## src/rtl/cu_pipe_if.sv

```systemverilog
// -----------------------------------------------------------------------------
// cu_pipe_if
// Bundle that links the ID stage, the control-unit decode FIFO (cu_pipe) and
// the ID/EX register.
//   ID side   : id_valid_i, id_ready_o, id_opcode_i, id_func3_i, id_func7_i
//   EX side   : ex_ready_i, ex_flush_i
//   CU outputs: cu_valid_o, cu_ALUctrl_o, cu_branch_o, cu_jump_o, cu_mem_o,
//               cu_illegal_o, cu_illegal_cnt_o
// The slave modport is the control unit's view of the bundle. The master
// modport is the view of whatever drives instructions in and takes decoded
// entries out.
// -----------------------------------------------------------------------------
interface cu_pipe_if #(
   parameter int ALUCTRL_W = 5,
   parameter int CNT_W     = 8
);
   logic                 id_valid_i;
   logic                 id_ready_o;
   logic [6:0]           id_opcode_i;
   logic [2:0]           id_func3_i;
   logic [6:0]           id_func7_i;
   logic                 ex_ready_i;
   logic                 ex_flush_i;
   logic                 cu_valid_o;
   logic [ALUCTRL_W-1:0] cu_ALUctrl_o;
   logic                 cu_branch_o;
   logic                 cu_jump_o;
   logic                 cu_mem_o;
   logic                 cu_illegal_o;
   logic [CNT_W-1:0]     cu_illegal_cnt_o;

   modport slave (
      input  id_valid_i, id_opcode_i, id_func3_i, id_func7_i,
      input  ex_ready_i, ex_flush_i,
      output id_ready_o, cu_valid_o, cu_ALUctrl_o, cu_branch_o, cu_jump_o,
      output cu_mem_o, cu_illegal_o, cu_illegal_cnt_o
   );

   modport master (
      output id_valid_i, id_opcode_i, id_func3_i, id_func7_i,
      output ex_ready_i, ex_flush_i,
      input  id_ready_o, cu_valid_o, cu_ALUctrl_o, cu_branch_o, cu_jump_o,
      input  cu_mem_o, cu_illegal_o, cu_illegal_cnt_o
   );
endinterface

```

## src/rtl/cu_pipe.sv

```systemverilog
// -----------------------------------------------------------------------------
// cu_pipe
// Pipelined RV32I control-unit decoder. It decodes opcode/func3/func7 into an
// ALU control code, class flags (branch, jump, mem) and an illegal flag. The
// decoded entries are queued in a DEPTH-entry FIFO between ID and ID/EX.
// Ports:
//   clk   - clock
//   rst_n - asynchronous active-low reset
//   bus   - cu_pipe_if.slave: ID handshake and fields, EX ready/flush,
//           head-entry outputs and the saturating illegal-instruction count
// Parameters: ALUCTRL_W (>= 5), DEPTH (power of two, >= 2), CNT_W.
// Optional feature: define CU_M_EXT_EN to decode RV32M (R-type with
// func7=0000001) into ALU codes 16..23. Without it those encodings are illegal.
// -----------------------------------------------------------------------------
module cu_pipe #(
   parameter int ALUCTRL_W = 5,
   parameter int DEPTH     = 2,
   parameter int CNT_W     = 8
) (
   input  logic    clk,
   input  logic    rst_n,
   cu_pipe_if.slave bus
);

`ifdef CU_M_EXT_EN
   localparam bit M_EXT = 1'b1;
`else
   localparam bit M_EXT = 1'b0;
`endif

   localparam int PTR_W = $clog2(DEPTH);
   localparam int OCC_W = PTR_W + 1;
   localparam logic [OCC_W-1:0] DEPTH_C = OCC_W'(DEPTH);

   localparam logic [6:0] OP_R      = 7'b0110011;
   localparam logic [6:0] OP_I      = 7'b0010011;
   localparam logic [6:0] OP_LOAD   = 7'b0000011;
   localparam logic [6:0] OP_STORE  = 7'b0100011;
   localparam logic [6:0] OP_JALR   = 7'b1100111;
   localparam logic [6:0] OP_JAL    = 7'b1101111;
   localparam logic [6:0] OP_AUIPC  = 7'b0010111;
   localparam logic [6:0] OP_LUI    = 7'b0110111;
   localparam logic [6:0] OP_BRANCH = 7'b1100011;

   localparam logic [6:0] F7_BASE = 7'b0000000;
   localparam logic [6:0] F7_ALT  = 7'b0100000;
   localparam logic [6:0] F7_MUL  = 7'b0000001;

   localparam logic [ALUCTRL_W-1:0] ALU_ADD  = ALUCTRL_W'(1);
   localparam logic [ALUCTRL_W-1:0] ALU_SUB  = ALUCTRL_W'(2);
   localparam logic [ALUCTRL_W-1:0] ALU_SLL  = ALUCTRL_W'(3);
   localparam logic [ALUCTRL_W-1:0] ALU_SLT  = ALUCTRL_W'(4);
   localparam logic [ALUCTRL_W-1:0] ALU_SLTU = ALUCTRL_W'(5);
   localparam logic [ALUCTRL_W-1:0] ALU_XOR  = ALUCTRL_W'(6);
   localparam logic [ALUCTRL_W-1:0] ALU_SRL  = ALUCTRL_W'(7);
   localparam logic [ALUCTRL_W-1:0] ALU_SRA  = ALUCTRL_W'(8);
   localparam logic [ALUCTRL_W-1:0] ALU_OR   = ALUCTRL_W'(9);
   localparam logic [ALUCTRL_W-1:0] ALU_AND  = ALUCTRL_W'(10);
   localparam logic [ALUCTRL_W-1:0] ALU_EQU  = ALUCTRL_W'(11);
   localparam logic [ALUCTRL_W-1:0] ALU_NEQ  = ALUCTRL_W'(12);
   localparam logic [ALUCTRL_W-1:0] ALU_SGE  = ALUCTRL_W'(13);
   localparam logic [ALUCTRL_W-1:0] ALU_SGEU = ALUCTRL_W'(14);
   localparam logic [ALUCTRL_W-1:0] ALU_MUL  = ALUCTRL_W'(16);

   typedef struct packed {
      logic [ALUCTRL_W-1:0] alu;
      logic                 branch;
      logic                 jump;
      logic                 mem;
      logic                 illegal;
   } entry_t;

   entry_t                 mem_q [DEPTH];
   entry_t                 mem_d [DEPTH];
   logic [PTR_W-1:0]       wr_ptr_q, wr_ptr_d;
   logic [PTR_W-1:0]       rd_ptr_q, rd_ptr_d;
   logic [OCC_W-1:0]       count_q, count_d;
   logic [CNT_W-1:0]       ill_cnt_q, ill_cnt_d;

   logic [ALUCTRL_W-1:0]   dec_alu;
   logic                   dec_branch, dec_jump, dec_mem, dec_legal;
   entry_t                 dec_entry;
   logic                   id_ready, cu_valid, push, pop;

   // Instruction decode. dec_legal starts high and each unsupported encoding
   // clears it. An illegal result is then forced to NO_OP with all class
   // flags low, so the EX stage never sees a partial decode.
   always_comb begin
      dec_alu    = '0;
      dec_branch = 1'b0;
      dec_jump   = 1'b0;
      dec_mem    = 1'b0;
      dec_legal  = 1'b1;
      case (bus.id_opcode_i)
         OP_R: begin
            if (M_EXT && bus.id_func7_i == F7_MUL) begin
               dec_alu = ALU_MUL + ALUCTRL_W'(bus.id_func3_i);
            end else if (bus.id_func7_i == F7_BASE) begin
               case (bus.id_func3_i)
                  3'd0:    dec_alu = ALU_ADD;
                  3'd1:    dec_alu = ALU_SLL;
                  3'd2:    dec_alu = ALU_SLT;
                  3'd3:    dec_alu = ALU_SLTU;
                  3'd4:    dec_alu = ALU_XOR;
                  3'd5:    dec_alu = ALU_SRL;
                  3'd6:    dec_alu = ALU_OR;
                  default: dec_alu = ALU_AND;
               endcase
            end else if (bus.id_func7_i == F7_ALT && bus.id_func3_i == 3'd0) begin
               dec_alu = ALU_SUB;
            end else if (bus.id_func7_i == F7_ALT && bus.id_func3_i == 3'd5) begin
               dec_alu = ALU_SRA;
            end else begin
               dec_legal = 1'b0;
            end
         end
         OP_I: begin
            // func7 is immediate data for most I-arith ops and only
            // qualifies the shift encodings.
            case (bus.id_func3_i)
               3'd0: dec_alu = ALU_ADD;
               3'd1: begin
                  if (bus.id_func7_i == F7_BASE) dec_alu = ALU_SLL;
                  else                           dec_legal = 1'b0;
               end
               3'd2: dec_alu = ALU_SLT;
               3'd3: dec_alu = ALU_SLTU;
               3'd4: dec_alu = ALU_XOR;
               3'd5: begin
                  if (bus.id_func7_i == F7_BASE)     dec_alu = ALU_SRL;
                  else if (bus.id_func7_i == F7_ALT) dec_alu = ALU_SRA;
                  else                               dec_legal = 1'b0;
               end
               3'd6:    dec_alu = ALU_OR;
               default: dec_alu = ALU_AND;
            endcase
         end
         OP_LOAD, OP_STORE: begin
            dec_alu = ALU_ADD;
            dec_mem = 1'b1;
         end
         OP_JALR, OP_JAL: begin
            dec_alu  = ALU_ADD;
            dec_jump = 1'b1;
         end
         OP_AUIPC, OP_LUI: dec_alu = ALU_ADD;
         OP_BRANCH: begin
            dec_branch = 1'b1;
            case (bus.id_func3_i)
               3'd0:    dec_alu = ALU_EQU;
               3'd1:    dec_alu = ALU_NEQ;
               3'd4:    dec_alu = ALU_SLT;
               3'd5:    dec_alu = ALU_SGE;
               3'd6:    dec_alu = ALU_SLTU;
               3'd7:    dec_alu = ALU_SGEU;
               default: dec_legal = 1'b0;
            endcase
         end
         default: dec_legal = 1'b0;
      endcase

      if (dec_legal) begin
         dec_entry = '{alu: dec_alu, branch: dec_branch, jump: dec_jump,
                       mem: dec_mem, illegal: 1'b0};
      end else begin
         dec_entry = '{alu: '0, branch: 1'b0, jump: 1'b0, mem: 1'b0,
                       illegal: 1'b1};
      end
   end

   // Handshake and FIFO next state. ready depends only on the registered
   // occupancy, so there is no combinational path from ex_ready_i. A flush
   // overrides both push and pop and rewinds the pointers. The illegal counter
   // survives the flush and counts only instructions that were accepted.
   always_comb begin
      id_ready = (count_q < DEPTH_C);
      cu_valid = (count_q != '0);
      push     = bus.id_valid_i && id_ready && !bus.ex_flush_i;
      pop      = cu_valid && bus.ex_ready_i && !bus.ex_flush_i;

      mem_d     = mem_q;
      wr_ptr_d  = wr_ptr_q;
      rd_ptr_d  = rd_ptr_q;
      count_d   = count_q;
      ill_cnt_d = ill_cnt_q;

      if (push) begin
         mem_d[wr_ptr_q] = dec_entry;
         wr_ptr_d        = wr_ptr_q + PTR_W'(1);
         if (dec_entry.illegal && ill_cnt_q != '1) begin
            ill_cnt_d = ill_cnt_q + CNT_W'(1);
         end
      end
      if (pop) begin
         rd_ptr_d = rd_ptr_q + PTR_W'(1);
      end
      case ({push, pop})
         2'b10:   count_d = count_q + OCC_W'(1);
         2'b01:   count_d = count_q - OCC_W'(1);
         default: count_d = count_q;
      endcase

      if (bus.ex_flush_i) begin
         wr_ptr_d = '0;
         rd_ptr_d = '0;
         count_d  = '0;
      end
   end

   // State registers. The reset is asynchronous, so all of this state clears
   // as soon as rst_n falls.
   always_ff @(posedge clk or negedge rst_n) begin
      if (!rst_n) begin
         for (int i = 0; i < DEPTH; i++) begin
            mem_q[i] <= '0;
         end
         wr_ptr_q  <= '0;
         rd_ptr_q  <= '0;
         count_q   <= '0;
         ill_cnt_q <= '0;
      end else begin
         mem_q     <= mem_d;
         wr_ptr_q  <= wr_ptr_d;
         rd_ptr_q  <= rd_ptr_d;
         count_q   <= count_d;
         ill_cnt_q <= ill_cnt_d;
      end
   end

   assign bus.id_ready_o       = id_ready;
   assign bus.cu_valid_o       = cu_valid;
   assign bus.cu_ALUctrl_o     = mem_q[rd_ptr_q].alu;
   assign bus.cu_branch_o      = mem_q[rd_ptr_q].branch;
   assign bus.cu_jump_o        = mem_q[rd_ptr_q].jump;
   assign bus.cu_mem_o         = mem_q[rd_ptr_q].mem;
   assign bus.cu_illegal_o     = mem_q[rd_ptr_q].illegal;
   assign bus.cu_illegal_cnt_o = ill_cnt_q;

endmodule

```

## src/flat_wrapper.sv

```systemverilog
// flat-port wrapper written by rule: the top's interface ports become plain ports
module cu_pipe_flat 
#(
   parameter int ALUCTRL_W = 5,
   parameter int DEPTH     = 2,
   parameter int CNT_W     = 8
)
  (clk, rst_n, bus_id_valid_i, bus_id_opcode_i, bus_id_func3_i, bus_id_func7_i, bus_ex_ready_i, bus_ex_flush_i, bus_id_ready_o, bus_cu_valid_o, bus_cu_ALUctrl_o, bus_cu_branch_o, bus_cu_jump_o, bus_cu_mem_o, bus_cu_illegal_o, bus_cu_illegal_cnt_o);
  cu_pipe_if #(.ALUCTRL_W(ALUCTRL_W), .CNT_W(CNT_W)) bus_i ();
  input  logic clk;
  input  logic rst_n;
  input wire logic [$bits(bus_i.id_valid_i)-1:0] bus_id_valid_i;
  input wire logic [$bits(bus_i.id_opcode_i)-1:0] bus_id_opcode_i;
  input wire logic [$bits(bus_i.id_func3_i)-1:0] bus_id_func3_i;
  input wire logic [$bits(bus_i.id_func7_i)-1:0] bus_id_func7_i;
  input wire logic [$bits(bus_i.ex_ready_i)-1:0] bus_ex_ready_i;
  input wire logic [$bits(bus_i.ex_flush_i)-1:0] bus_ex_flush_i;
  output wire logic [$bits(bus_i.id_ready_o)-1:0] bus_id_ready_o;
  output wire logic [$bits(bus_i.cu_valid_o)-1:0] bus_cu_valid_o;
  output wire logic [$bits(bus_i.cu_ALUctrl_o)-1:0] bus_cu_ALUctrl_o;
  output wire logic [$bits(bus_i.cu_branch_o)-1:0] bus_cu_branch_o;
  output wire logic [$bits(bus_i.cu_jump_o)-1:0] bus_cu_jump_o;
  output wire logic [$bits(bus_i.cu_mem_o)-1:0] bus_cu_mem_o;
  output wire logic [$bits(bus_i.cu_illegal_o)-1:0] bus_cu_illegal_o;
  output wire logic [$bits(bus_i.cu_illegal_cnt_o)-1:0] bus_cu_illegal_cnt_o;
  assign bus_i.id_valid_i = bus_id_valid_i;
  assign bus_i.id_opcode_i = bus_id_opcode_i;
  assign bus_i.id_func3_i = bus_id_func3_i;
  assign bus_i.id_func7_i = bus_id_func7_i;
  assign bus_i.ex_ready_i = bus_ex_ready_i;
  assign bus_i.ex_flush_i = bus_ex_flush_i;
  assign bus_id_ready_o = bus_i.id_ready_o;
  assign bus_cu_valid_o = bus_i.cu_valid_o;
  assign bus_cu_ALUctrl_o = bus_i.cu_ALUctrl_o;
  assign bus_cu_branch_o = bus_i.cu_branch_o;
  assign bus_cu_jump_o = bus_i.cu_jump_o;
  assign bus_cu_mem_o = bus_i.cu_mem_o;
  assign bus_cu_illegal_o = bus_i.cu_illegal_o;
  assign bus_cu_illegal_cnt_o = bus_i.cu_illegal_cnt_o;
  cu_pipe #(.ALUCTRL_W(ALUCTRL_W), .DEPTH(DEPTH), .CNT_W(CNT_W)) u_core (.clk(clk), .rst_n(rst_n), .bus(bus_i));
endmodule
```

## config.mk

```make
export PLATFORM = asap7
export DESIGN_NAME = cu_pipe_flat
export DESIGN_NICKNAME = d
export VERILOG_FILES = /design/src/rtl/cu_pipe_if.sv /design/src/rtl/cu_pipe.sv /design/src/flat_wrapper.sv
export SDC_FILE = /design/constraint.sdc
export NUM_CORES = 1
export LEC_CHECK = 0
export BUFFER_PORTS_ARGS = -buffer_cell BUFx4_ASAP7_75t_R
export CELL_PAD_IN_SITES_DETAIL_PLACEMENT = 0
export CELL_PAD_IN_SITES_GLOBAL_PLACEMENT = 1
export CORE_ASPECT_RATIO = 0.6
export CORE_MARGIN = 0.5
export CORE_UTILIZATION = 30
export CORNER = WC
export CTS_BUF_LIST = BUFx8_ASAP7_75t_R
export DETAILED_ROUTE_END_ITERATION = 10
export HOLD_SLACK_MARGIN = 6.0
export PLACE_DENSITY = 0.61
export REMOVE_ABC_BUFFERS = 1
export SKIP_LAST_GASP = 1
export SYNTH_ARGS = -nofsm -noshare
export SYNTH_HDL_FRONTEND = slang
export SYNTH_SLANG_ARGS = --single-unit
```

## constraint.sdc

```tcl
# times in ps, capacitances in fF
create_clock -name clk -period 534 [get_ports clk]
set_clock_uncertainty 15 [all_clocks]
set_input_delay 0 -clock clk [delete_from_list [all_inputs] [get_ports clk]]
set_output_delay 0 -clock clk [all_outputs]
set_load 2 [all_outputs]
```

==> impl_metrics.tcl, run 1 <==
set metrics [dict create \
    path_buf_inv 0 \
    areaGrowthSynthToFinish_pct 24.1 \
    ff2ff_setup_slack_ps 106 \
    clkTransAtPathRegs_ps 28 \
    rsz0062_at_grt "no" \
    hold_path.class "in -> reg" \
    grt.total_usage_pct 5.91 \
    path_max_fanout 5 \
    wl_per_cell_um 1.59 \
    yosysSeqAreaShare_pct 37.4 \
    synth_top_area_cell "DFFASRHQNx1" \
    crit_type "reg -> reg" \
    total_power_uw 181 \
    synth_area_leaders "DFFASRHQNx1 37%, NAND2x1 7.7%, OA21x2 6.5%" \
    first_pass_iters 4 \
    yosys_warnings 1 \
    drc 0 \
    peakVddDrop_v 0.00121 \
    numCtsBuffers 3 \
    worst_setup_path_start_kind "register" \
    cts.path.max_buffers 2 \
    ys_ff_latch 28 \
    vias_per_cell 6.17 \
    crit_path_frequent_cell "OR4x1" \
    power_density_mw_per_mm2 5150 \
    fin_nets 304 \
    critical_path.max_stage_delay_ps 112 \
    fp.dieH_um 8.54 \
    syn_area_um2 28.4 \
    seqPwrFrac_pct 40.7 \
    die_w_um 13.6 \
    rows 27 \
    antenna_cells 0 \
    switchingPower_uw 59.6 \
    sw_frac_of_total_pct 32.8 \
    slew_violations 0 \
    cts.repair.resized 0 \
    path_cells "OR4x1 > OR4x1 > AND2x2 > AND3x1 > AND4x2 > XNOR2x1" \
    status "finished, final reports clean" \
    drive_above_1_share_pct 39.3 \
    fmax_ghz 2.33 \
    critPathCaptureType "register" \
    worst_pin_slew_ps 259 \
    ant_nets 0 \
    core_area_um2 90.9 \
    cap_violations 0 \
    vias 2062 \
    h-tree-depth 1 \
    period_minus_slack_ps 428 \
    grt_max_degree 29 \
    arrival_ps 449 \
    setup_viol 0 \
    synth_ff_type "DFFASRHQNx1" \
    tns_ps 0 \
    grt_pass1_vias 1824 \
    cts_tree "done" \
    dieArea_um2 116 \
    worstSkewPairLatency_ps 66 \
    p_comb_share_pct 43.6 \
    power_leakage_uw 0.349 \
    dp_hpwl_um 420 \
    multiInputGateArea_um2 15.2 \
    syn_area_per_cell_um2 0.134 \
    finalCritPeriodShare_pct 80.2 \
    yosys-top-cells-count "28 x DFFASRHQNx1, 26 x INVx1, 25 x NAND2x1" \
    synth_top_area_share_pct 37.4 \
    worstPathRequired_ps 555 \
    intPower_uw 122 \
    clockRootBuffer "BUFx8" \
    async_flop_share_pct 100 \
    fillers 478 \
    clkPwrFrac_pct 15.7 \
    slowest_stage "DFFASRHQNx1" \
    gr-total-overflow 0 \
    maxSlewHeadroom_pct 18.9 \
    seq_area_um2 10.6 \
    port_buffers 39 \
    clkSinkCount 28 \
    cts_setup_buffers 0 \
    gp_congestion 0.546 \
    synth_cells 212 \
    drt_iter0_drc 44 \
    yosysUniqueCellTypes 40 \
    hold_viol 0 \
    wirelength_um 530 \
    path_delay_family "simple AND/OR/NAND/NOR gates" \
    yosysMostFrequentCell "DFFASRHQNx1" \
    grt_pass1_wl_um 860 \
    io_pins 41 \
    initial_core_util_pct 31.2 \
]
[registers in the layout, summed over array words and instances (netlist names)]
name	flops
u_core.mem_q	16
u_core.bus.cu_illegal_cnt_o	8
u_core.count_q	2
u_core.rd_ptr_q	1
u_core.wr_ptr_q	1
[metal layers]
metal / routed length (µm) / GRT usage (%) / vias to the layer above / part of all wire (%)
M1: - / - / 812 / -
M5: 10 / 0.776 / 0 / 1.9
M2: 265 / 16.6 / 1123 / 50
M4: 39 / 1.88 / 27 / 7.4
M7: 0 / 0 / - / 0
M6: 0 / 0 / 0 / 0
M3: 215 / 9.60 / 100 / 41
[path summary, 6_finish.rpt]
path,endpoint,start,cells after the start
max in group asynchronous,u_core.mem_q[16]$_DFFE_PN0P_,rst_n,3
min in group asynchronous,u_core.mem_q[0]$_DFFE_PN0P_,rst_n,3
setup / recovery,u_core.bus.cu_illegal_cnt_o[5]$_DFFE_PN0P_,u_core.bus.cu_illegal_cnt_o[4]$_DFFE_PN0P_,6
hold reg to reg,u_core.bus.cu_illegal_cnt_o[3]$_DFFE_PN0P_,u_core.bus.cu_illegal_cnt_o[3]$_DFFE_PN0P_,1
hold / removal,u_core.mem_q[11]$_DFFE_PN0P_,bus_id_opcode_i[5],3
setup reg to reg,u_core.bus.cu_illegal_cnt_o[5]$_DFFE_PN0P_,u_core.bus.cu_illegal_cnt_o[4]$_DFFE_PN0P_,6
[cells by family after synthesis]
group | count (synthesis) | share of synthesized area, %
buffers and inverters | 40 | 8.78
other | 2 | 0.308
flip-flops | 28 | 37.4
XOR/XNOR | 8 | 4.83
AO/OA/AOI/OAI | 48 | 18.9
AND/OR/NAND/NOR | 85 | 29.4
adder cells (fa/ha/maj) | 1 | 0.462
[what timing repair did]
item | 4_1_cts | 5_1_grt
hold buffers | 9 | 0
endpoints found under the setup margin | 0 | 0
endpoints found under the hold margin | 34 | 0
[area by class of cell]
type                            count  share of cell area, %
Multi-Input combinational cell    142                   43.2
Sequential cell                    28                   30.1
Timing Repair Buffer               49                   13.4
Tap cell                           54                   4.47
Inverter                           29                   3.81
Tie cell                           29                   3.60
Clock buffer                        3                   1.49
[placed cells by master, fill, tap and decap left out, types with 2 or more instances in the layout]
master,count
BUFx2,10
AND4x2,4
AND2x2,20
XNOR2x1,6
NOR2x1,5
OR5x1,2
OR2x2,2
NAND2x1,25
AO221x1,3
AND3x1,8
NOR3x1,3
AO21x1,9
AND4x1,3
OAI21x1,3
INVx2,2
TIEHIx1,28
OA21x2,18
AND3x2,4
OR4x1,4
DFFASRHQNx1,28
BUFx8,3
BUFx4,39
AO32x1,3
AND2x4,2
INVx1,26
AOI21x1,7
[stage by stage]
step	instance area, µm²	utilization (%)	worst slack, ps	hold slack (ps)	std cells
CTS	35.2	38.8	105	7.54	334
global route	35.2	38.8	96.6	8.48	334
global placement	34.1	37.5	110	13.8	322
finish	35.2	38.8	106	7.01	334
detailed placement	34.1	37.5	104	13.8	322
floorplan	28.4	-	71.9	-43.2	228
[power by group through the flow]
stage | Combinational (µW) | Sequential [µW] | Clock (µW)
floorplan | 51.0 | 73.6 | 0
global placement | 78.8 | 75.1 | 0
detailed placement | 78.8 | 75.1 | 0
CTS | 79.7 | 74.2 | 29.4
global route | 83.0 | 74.9 | 30.6
finish | 79.1 | 73.9 | 28.5
[worst register-to-register path, delay by kind of cell (launching register included)]
kind	cells	stage delay (ps)
flip-flops	1	112
AND/OR/NAND/NOR	5	256
XOR/XNOR	1	17
Note: power is estimated with default switching activity, not from simulation.
==> inputs of run 2 (changes only) <==
==> constraint.sdc (replaced) <==
# times in ps, capacitances in fF
create_clock -name clk -period 445 [get_ports clk]
set_clock_uncertainty 15 [all_clocks]
set_input_delay 0 -clock clk [delete_from_list [all_inputs] [get_ports clk]]
set_output_delay 0 -clock clk [all_outputs]
set_load 2 [all_outputs]
==> run 2 against run 1 <==
Via count grew 3.1%. Clock power grew 20%. Core utilization grew 0.48 points. Final cell count grew 1.8%. Die area is the same. Critical endpoint is now u_core.bus.cu_illegal_cnt_o[4]$_DFFE_PN0P_. Critical path depth is the same. Sequential cell count is the same. Largest power group unchanged. Worst hold slack lost 2.7 ps.
==> impl_metrics.tcl, run 2 (same netlist as run 1, synthesis figures left out) <==
set metrics [dict create \
    worst_pin_slew_ps 193 \
    rows 27 \
    wl_m4_um 37 \
    worstSkewPairLatency_ps 65 \
    layout_common_cells "39 x BUFx4, 28 x DFFASRHQNx1, 28 x TIEHIx1, 26 x INVx1, 25 x NAND2x1" \
    largest_reg_flops 16 \
    grt_max_degree 29 \
    clkTransAtPathRegs_ps 25 \
    grt_pass1_wl_um 872 \
    clkSinkCount 28 \
    initial_core_util_pct 31.2 \
    dp.cells 328 \
    io_pins 41 \
    setup_viol 0 \
    period_minus_slack_ps 408 \
    rsz0062_at_grt "no" \
    tns_ps 0 \
    numCtsBuffers 3 \
    fillers 472 \
    maxSlewHeadroom_pct 39.7 \
    cap_violations 0 \
    top_layer_used "M5" \
    drc 0 \
    status "finished, final reports clean" \
    pre_cts_ws_ps 35.9 \
    drt_iter0_drc 40 \
    ant_nets 0 \
    cts_tree "done" \
    areaGrowthSynthToFinish_pct 25.6 \
    fin_nets 310 \
    h-tree-depth 1 \
    power_leakage_uw 0.356 \
    final_common_cell "BUFx4" \
    slew_violations 0 \
    gr-total-overflow 0 \
    finalCritPeriodShare_pct 91.7 \
    cts_setup_buffers 0 \
    critical_path.max_stage_delay_ps 97 \
    hold_path.class "in -> async" \
    m2Wirelength_um 263 \
    arrival_ps 431 \
    path_max_fanout 5 \
    multiInputGateArea_um2 15.2 \
    top_register "u_core.mem_q" \
    final_cells 340 \
    first_pass_iters 2 \
    vias 2125 \
    seqPwrFrac_pct 38.2 \
    antenna_cells 0 \
    core_area_um2 90.9 \
    port_buffers 39 \
    clkPwrFrac_pct 15.3 \
    crit_type "reg -> reg" \
    slowest_stage "DFFASRHQNx1" \
    layout_setup_ws_ps 36.8 \
    fmax_ghz 2.45 \
    wirelength_um 534 \
    intPower_uw 149 \
    worstPathRequired_ps 468 \
    grt_pass1_vias 1952 \
    dp_hpwl_um 425 \
    sw_frac_of_total_pct 32.7 \
    path_cells "OR4x1 > OR4x1 > AND2x2 > AND3x1 > AND3x2 > XNOR2x1" \
    seq_area_um2 10.6 \
    ff2ff_setup_slack_ps 37 \
    drive_above_1_share_pct 40.6 \
    wl_m3_um 218 \
    wl_per_cell_um 1.57 \
    crit_path_frequent_cell "OR4x1" \
    p_comb_share_pct 46.5 \
    critPathCaptureType "register" \
    total_power_uw 223 \
    grt.total_usage_pct 6.01 \
    vias_per_cell 6.25 \
    switchingPower_uw 72.9 \
    dieArea_um2 116 \
    gp_congestion 0.554 \
    final_area_um2 35.7 \
    clockRootBuffer "BUFx8" \
    peakVddDrop_v 0.00156 \
    hold_viol 0 \
    place_area_um2 34.5 \
    cts.path.max_buffers 2 \
    worst_setup_path_start_kind "register" \
    fp.dieH_um 8.54 \
    die_w_um 13.6 \
    cts.repair.resized 0 \
    power_density_mw_per_mm2 6240 \
    postCtsHoldBufs 9 \
]
==> run 2: cell types whose count changed in the layout (fill, tap and decap cells not counted), sizes merged <==
cell,previous run,this run
BUF,52,58
==> run 2: worst paths after layout <==
kind	start	end	depth (start not counted)
worst max-delay path	u_core.bus.cu_illegal_cnt_o[4]$_DFFE_PN0P_	u_core.bus.cu_illegal_cnt_o[4]$_DFFE_PN0P_	6
worst min-delay path	rst_n	u_core.bus.cu_illegal_cnt_o[5]$_DFFE_PN0P_	3
worst max register to register	u_core.bus.cu_illegal_cnt_o[4]$_DFFE_PN0P_	u_core.bus.cu_illegal_cnt_o[4]$_DFFE_PN0P_	6
worst min register to register	u_core.bus.cu_illegal_cnt_o[1]$_DFFE_PN0P_	u_core.bus.cu_illegal_cnt_o[1]$_DFFE_PN0P_	1
max in group asynchronous	rst_n	u_core.bus.cu_illegal_cnt_o[0]$_DFFE_PN0P_	3
min in group clk	bus_id_func3_i[2]	u_core.mem_q[15]$_DFFE_PN0P_	4
==> run 2: power groups by stage <==
stage / Sequential (µW) / Clock, µW / Combinational (µW)
6_report: 85.0 / 34.1 / 103
3_3_place_gp: 86.1 / 0 / 103
4_1_cts: 85.2 / 35.1 / 104
5_1_grt: 86.0 / 36.6 / 109
3_5_place_dp: 86.3 / 0 / 103
2_1_floorplan: 88.3 / 0 / 61.1
==> run 2: metrics by stage <==
step,hold WS [ps],util [%]
floorplan,-43.2,-
global placement,12.5,37.9
detailed placement,11.8,37.9
CTS,6.87,39.2
global route,7.87,39.2
finish,4.27,39.2
==> run 2: area by class of cell <==
type	count	area share [%]
well taps	54	4.41
inverters	29	3.76
multi-input cells	142	42.6
clock buffers	3	1.47
flip-flops and latches	28	29.8
repair buffers	55	14.4
tie cells	29	3.56
==> run 2: critical path: cells and delay by family, from the launching register on <==
family | cells | cell delay [ps]
flops | 1 | 97
xor+xnor | 1 | 19
simple gates | 5 | 250
==> run 2: routing by layer <==
layer | global-route usage, % | vias up
M7 | 0 | -
M6 | 0 | 0
M5 | 1.05 | 0
M4 | 2.02 | 29
M3 | 10.3 | 110
M2 | 15.9 | 1165
M1 | - | 821
==> inputs of run 3 (changes only) <==
--- a/config.mk
+++ b/config.mk
@@ -15,7 +15,7 @@
 export CTS_BUF_LIST = BUFx8_ASAP7_75t_R
 export DETAILED_ROUTE_END_ITERATION = 10
 export HOLD_SLACK_MARGIN = 6.0
-export PLACE_DENSITY = 0.61
+export PLACE_DENSITY = 0.71
 export REMOVE_ABC_BUFFERS = 1
 export SKIP_LAST_GASP = 1
 export SYNTH_ARGS = -nofsm -noshare
==> run 3 against run 2 <==
Critical path depth stayed put. Sequential cell count stayed put. First-iteration DRC count is 60% higher. Clock-buffer cell count stayed put. Sequential share of layout area is 0.12 points lower. Highest routed layer unchanged. Total power is 1.2% higher. Final area is 0.41% higher. Combinational power hardly changed. Clock power is 7.3% higher.
==> impl_metrics.tcl, run 3 (same netlist as run 1, synthesis figures left out) <==
set metrics [dict create \
    fin_nets 311 \
    core_area_um2 90.9 \
    largest_reg_flops 16 \
    dieArea_um2 116 \
    power_density_mw_per_mm2 6290 \
    arrival_ps 431 \
    cp-startpoint "u_core.bus.cu_illegal_cnt_o[4]$_DFFE_PN0P_" \
    seqPwrFrac_pct 37.7 \
    worst_pin_slew_ps 192 \
    final_area_um2 35.8 \
    ant_nets 0 \
    clkTransAtPathRegs_ps 28 \
    setup_viol 0 \
    tns_ps 0 \
    grt_pass1_wl_um 872 \
    io_pins 41 \
    grt_pass1_vias 1921 \
    dp.cells 328 \
    initial_core_util_pct 31.2 \
    total_power_uw 225 \
    crit_type "reg -> reg" \
    drive_above_1_share_pct 41.0 \
    die_w_um 13.6 \
    m2Wirelength_um 255 \
    maxSlewHeadroom_pct 40.0 \
    wl_m3_um 204 \
    status "finished, final reports clean" \
    clockRootBuffer "BUFx8" \
    cp-endpoint "u_core.bus.cu_illegal_cnt_o[5]$_DFFE_PN0P_" \
    h-tree-depth 1 \
    hold_viol 0 \
    p_comb_share_pct 46.1 \
    grt_max_degree 29 \
    drt_iter0_drc 64 \
    final_cells 342 \
    gr-total-overflow 0 \
    critPathCaptureType "register" \
    numCtsBuffers 3 \
    port_buffers 39 \
    antenna_cells 0 \
    cap_violations 0 \
    fp.dieH_um 8.54 \
    worst_setup_path_start_kind "register" \
    hold_path.class "in -> async" \
    vias 2100 \
    top_register "u_core.mem_q" \
    wirelength_um 527 \
    worstSkewPairLatency_ps 67 \
    top_layer_used "M5" \
    switchingPower_uw 74.7 \
    rows 27 \
    final_common_cell "BUFx4" \
    peakVddDrop_v 0.00177 \
    areaGrowthSynthToFinish_pct 26.1 \
    cts_tree "done" \
    rsz0062_at_grt "no" \
    intPower_uw 150 \
    worst_r2r_path_depth 6 \
    power_leakage_uw 0.357 \
    dp_hpwl_um 424 \
    hold_ws_ps 3.97 \
    slew_violations 0 \
    clkSinkCount 28 \
    wl_per_cell_um 1.54 \
    worstReg2RegEnd "u_core.bus.cu_illegal_cnt_o[5]$_DFFE_PN0P_" \
    period_minus_slack_ps 405 \
    path_max_fanout 5 \
    clkPwrFrac_pct 16.2 \
    cts.repair.resized 0 \
    sw_frac_of_total_pct 33.2 \
    rr_startpoint "u_core.bus.cu_illegal_cnt_o[4]$_DFFE_PN0P_" \
    postCtsHoldBufs 10 \
    grt.total_usage_pct 5.96 \
    drc 0 \
    layout_common_cells "39 x BUFx4, 28 x DFFASRHQNx1, 28 x TIEHIx1, 26 x INVx1, 25 x NAND2x1" \
    ff2ff_setup_slack_ps 40 \
    wl_m4_um 56 \
    vias_per_cell 6.14 \
    finalCritPeriodShare_pct 90.9 \
    worstPathRequired_ps 471 \
    first_pass_iters 3 \
    cts.path.max_buffers 2 \
    gp_congestion 0.583 \
    fmax_ghz 2.47 \
    place_area_um2 34.5 \
    cts_setup_buffers 0 \
]
==> run 3: worst min path at each step <==
stage,slack (ps),start,depth (start not counted),endpoint
floorplan,-43,rst_n,0,u_core.bus.cu_illegal_cnt_o[0]$_DFFE_PN0P_
global placement,12,rst_n,1,u_core.count_q[0]$_DFFE_PN0P_
detailed placement,12,rst_n,1,u_core.mem_q[10]$_DFFE_PN0P_
CTS,7,rst_n,3,u_core.mem_q[10]$_DFFE_PN0P_
global route,9,bus_id_opcode_i[5],3,u_core.mem_q[11]$_DFFE_PN0P_
finish,4,rst_n,3,u_core.mem_q[10]$_DFFE_PN0P_
==> run 3: power groups by stage <==
stage,Sequential [µW],Combinational [µW],Clock (µW)
final,84.8,104,36.6
after global routing,86.0,109,39.1
after CTS,85.0,105,37.5
after detailed placement,86.2,103,0
after global placement,85.9,103,0
after floorplan,88.3,61.1,0
==> run 3: cell type report <==
| type | count | area [µm²] |
|---|---|---|
| Multi-Input combinational cell | 142 | 15.2 |
| Tie cell | 29 | 1.27 |
| Sequential cell | 28 | 10.6 |
| Fill cell | 482 | 55.1 |
| Clock inverter | 1 | 0.0729 |
| Timing Repair Buffer | 56 | 5.22 |
| Inverter | 29 | 1.34 |
| Tap cell | 54 | 1.57 |
| Clock buffer | 3 | 0.525 |
==> run 3: metal layers <==
layer	global-route usage (%)	vias up
M5	0.853	0
M4	2.44	25
M2	16.7	1127
M6	0	0
M7	0	-
M3	9.23	125
M1	-	823
==> run 3: per-stage QoR <==
stage / worst slack (ps) / util, %
floorplan: -17.1 / -
global placement: 46.0 / 37.9
CTS: 40.1 / 39.4
finish: 40.5 / 39.4
detailed placement: 39.5 / 37.9
global route: 30.1 / 39.4
==> run 3: worst max-delay path, stage by stage, from the launching register on <==
cell and delay, ps:
DFFASRHQNx1 95, OR4x1 75, OR4x1 62, AND2x2 41
AND3x1 38, AND4x2 36, XNOR2x1 17
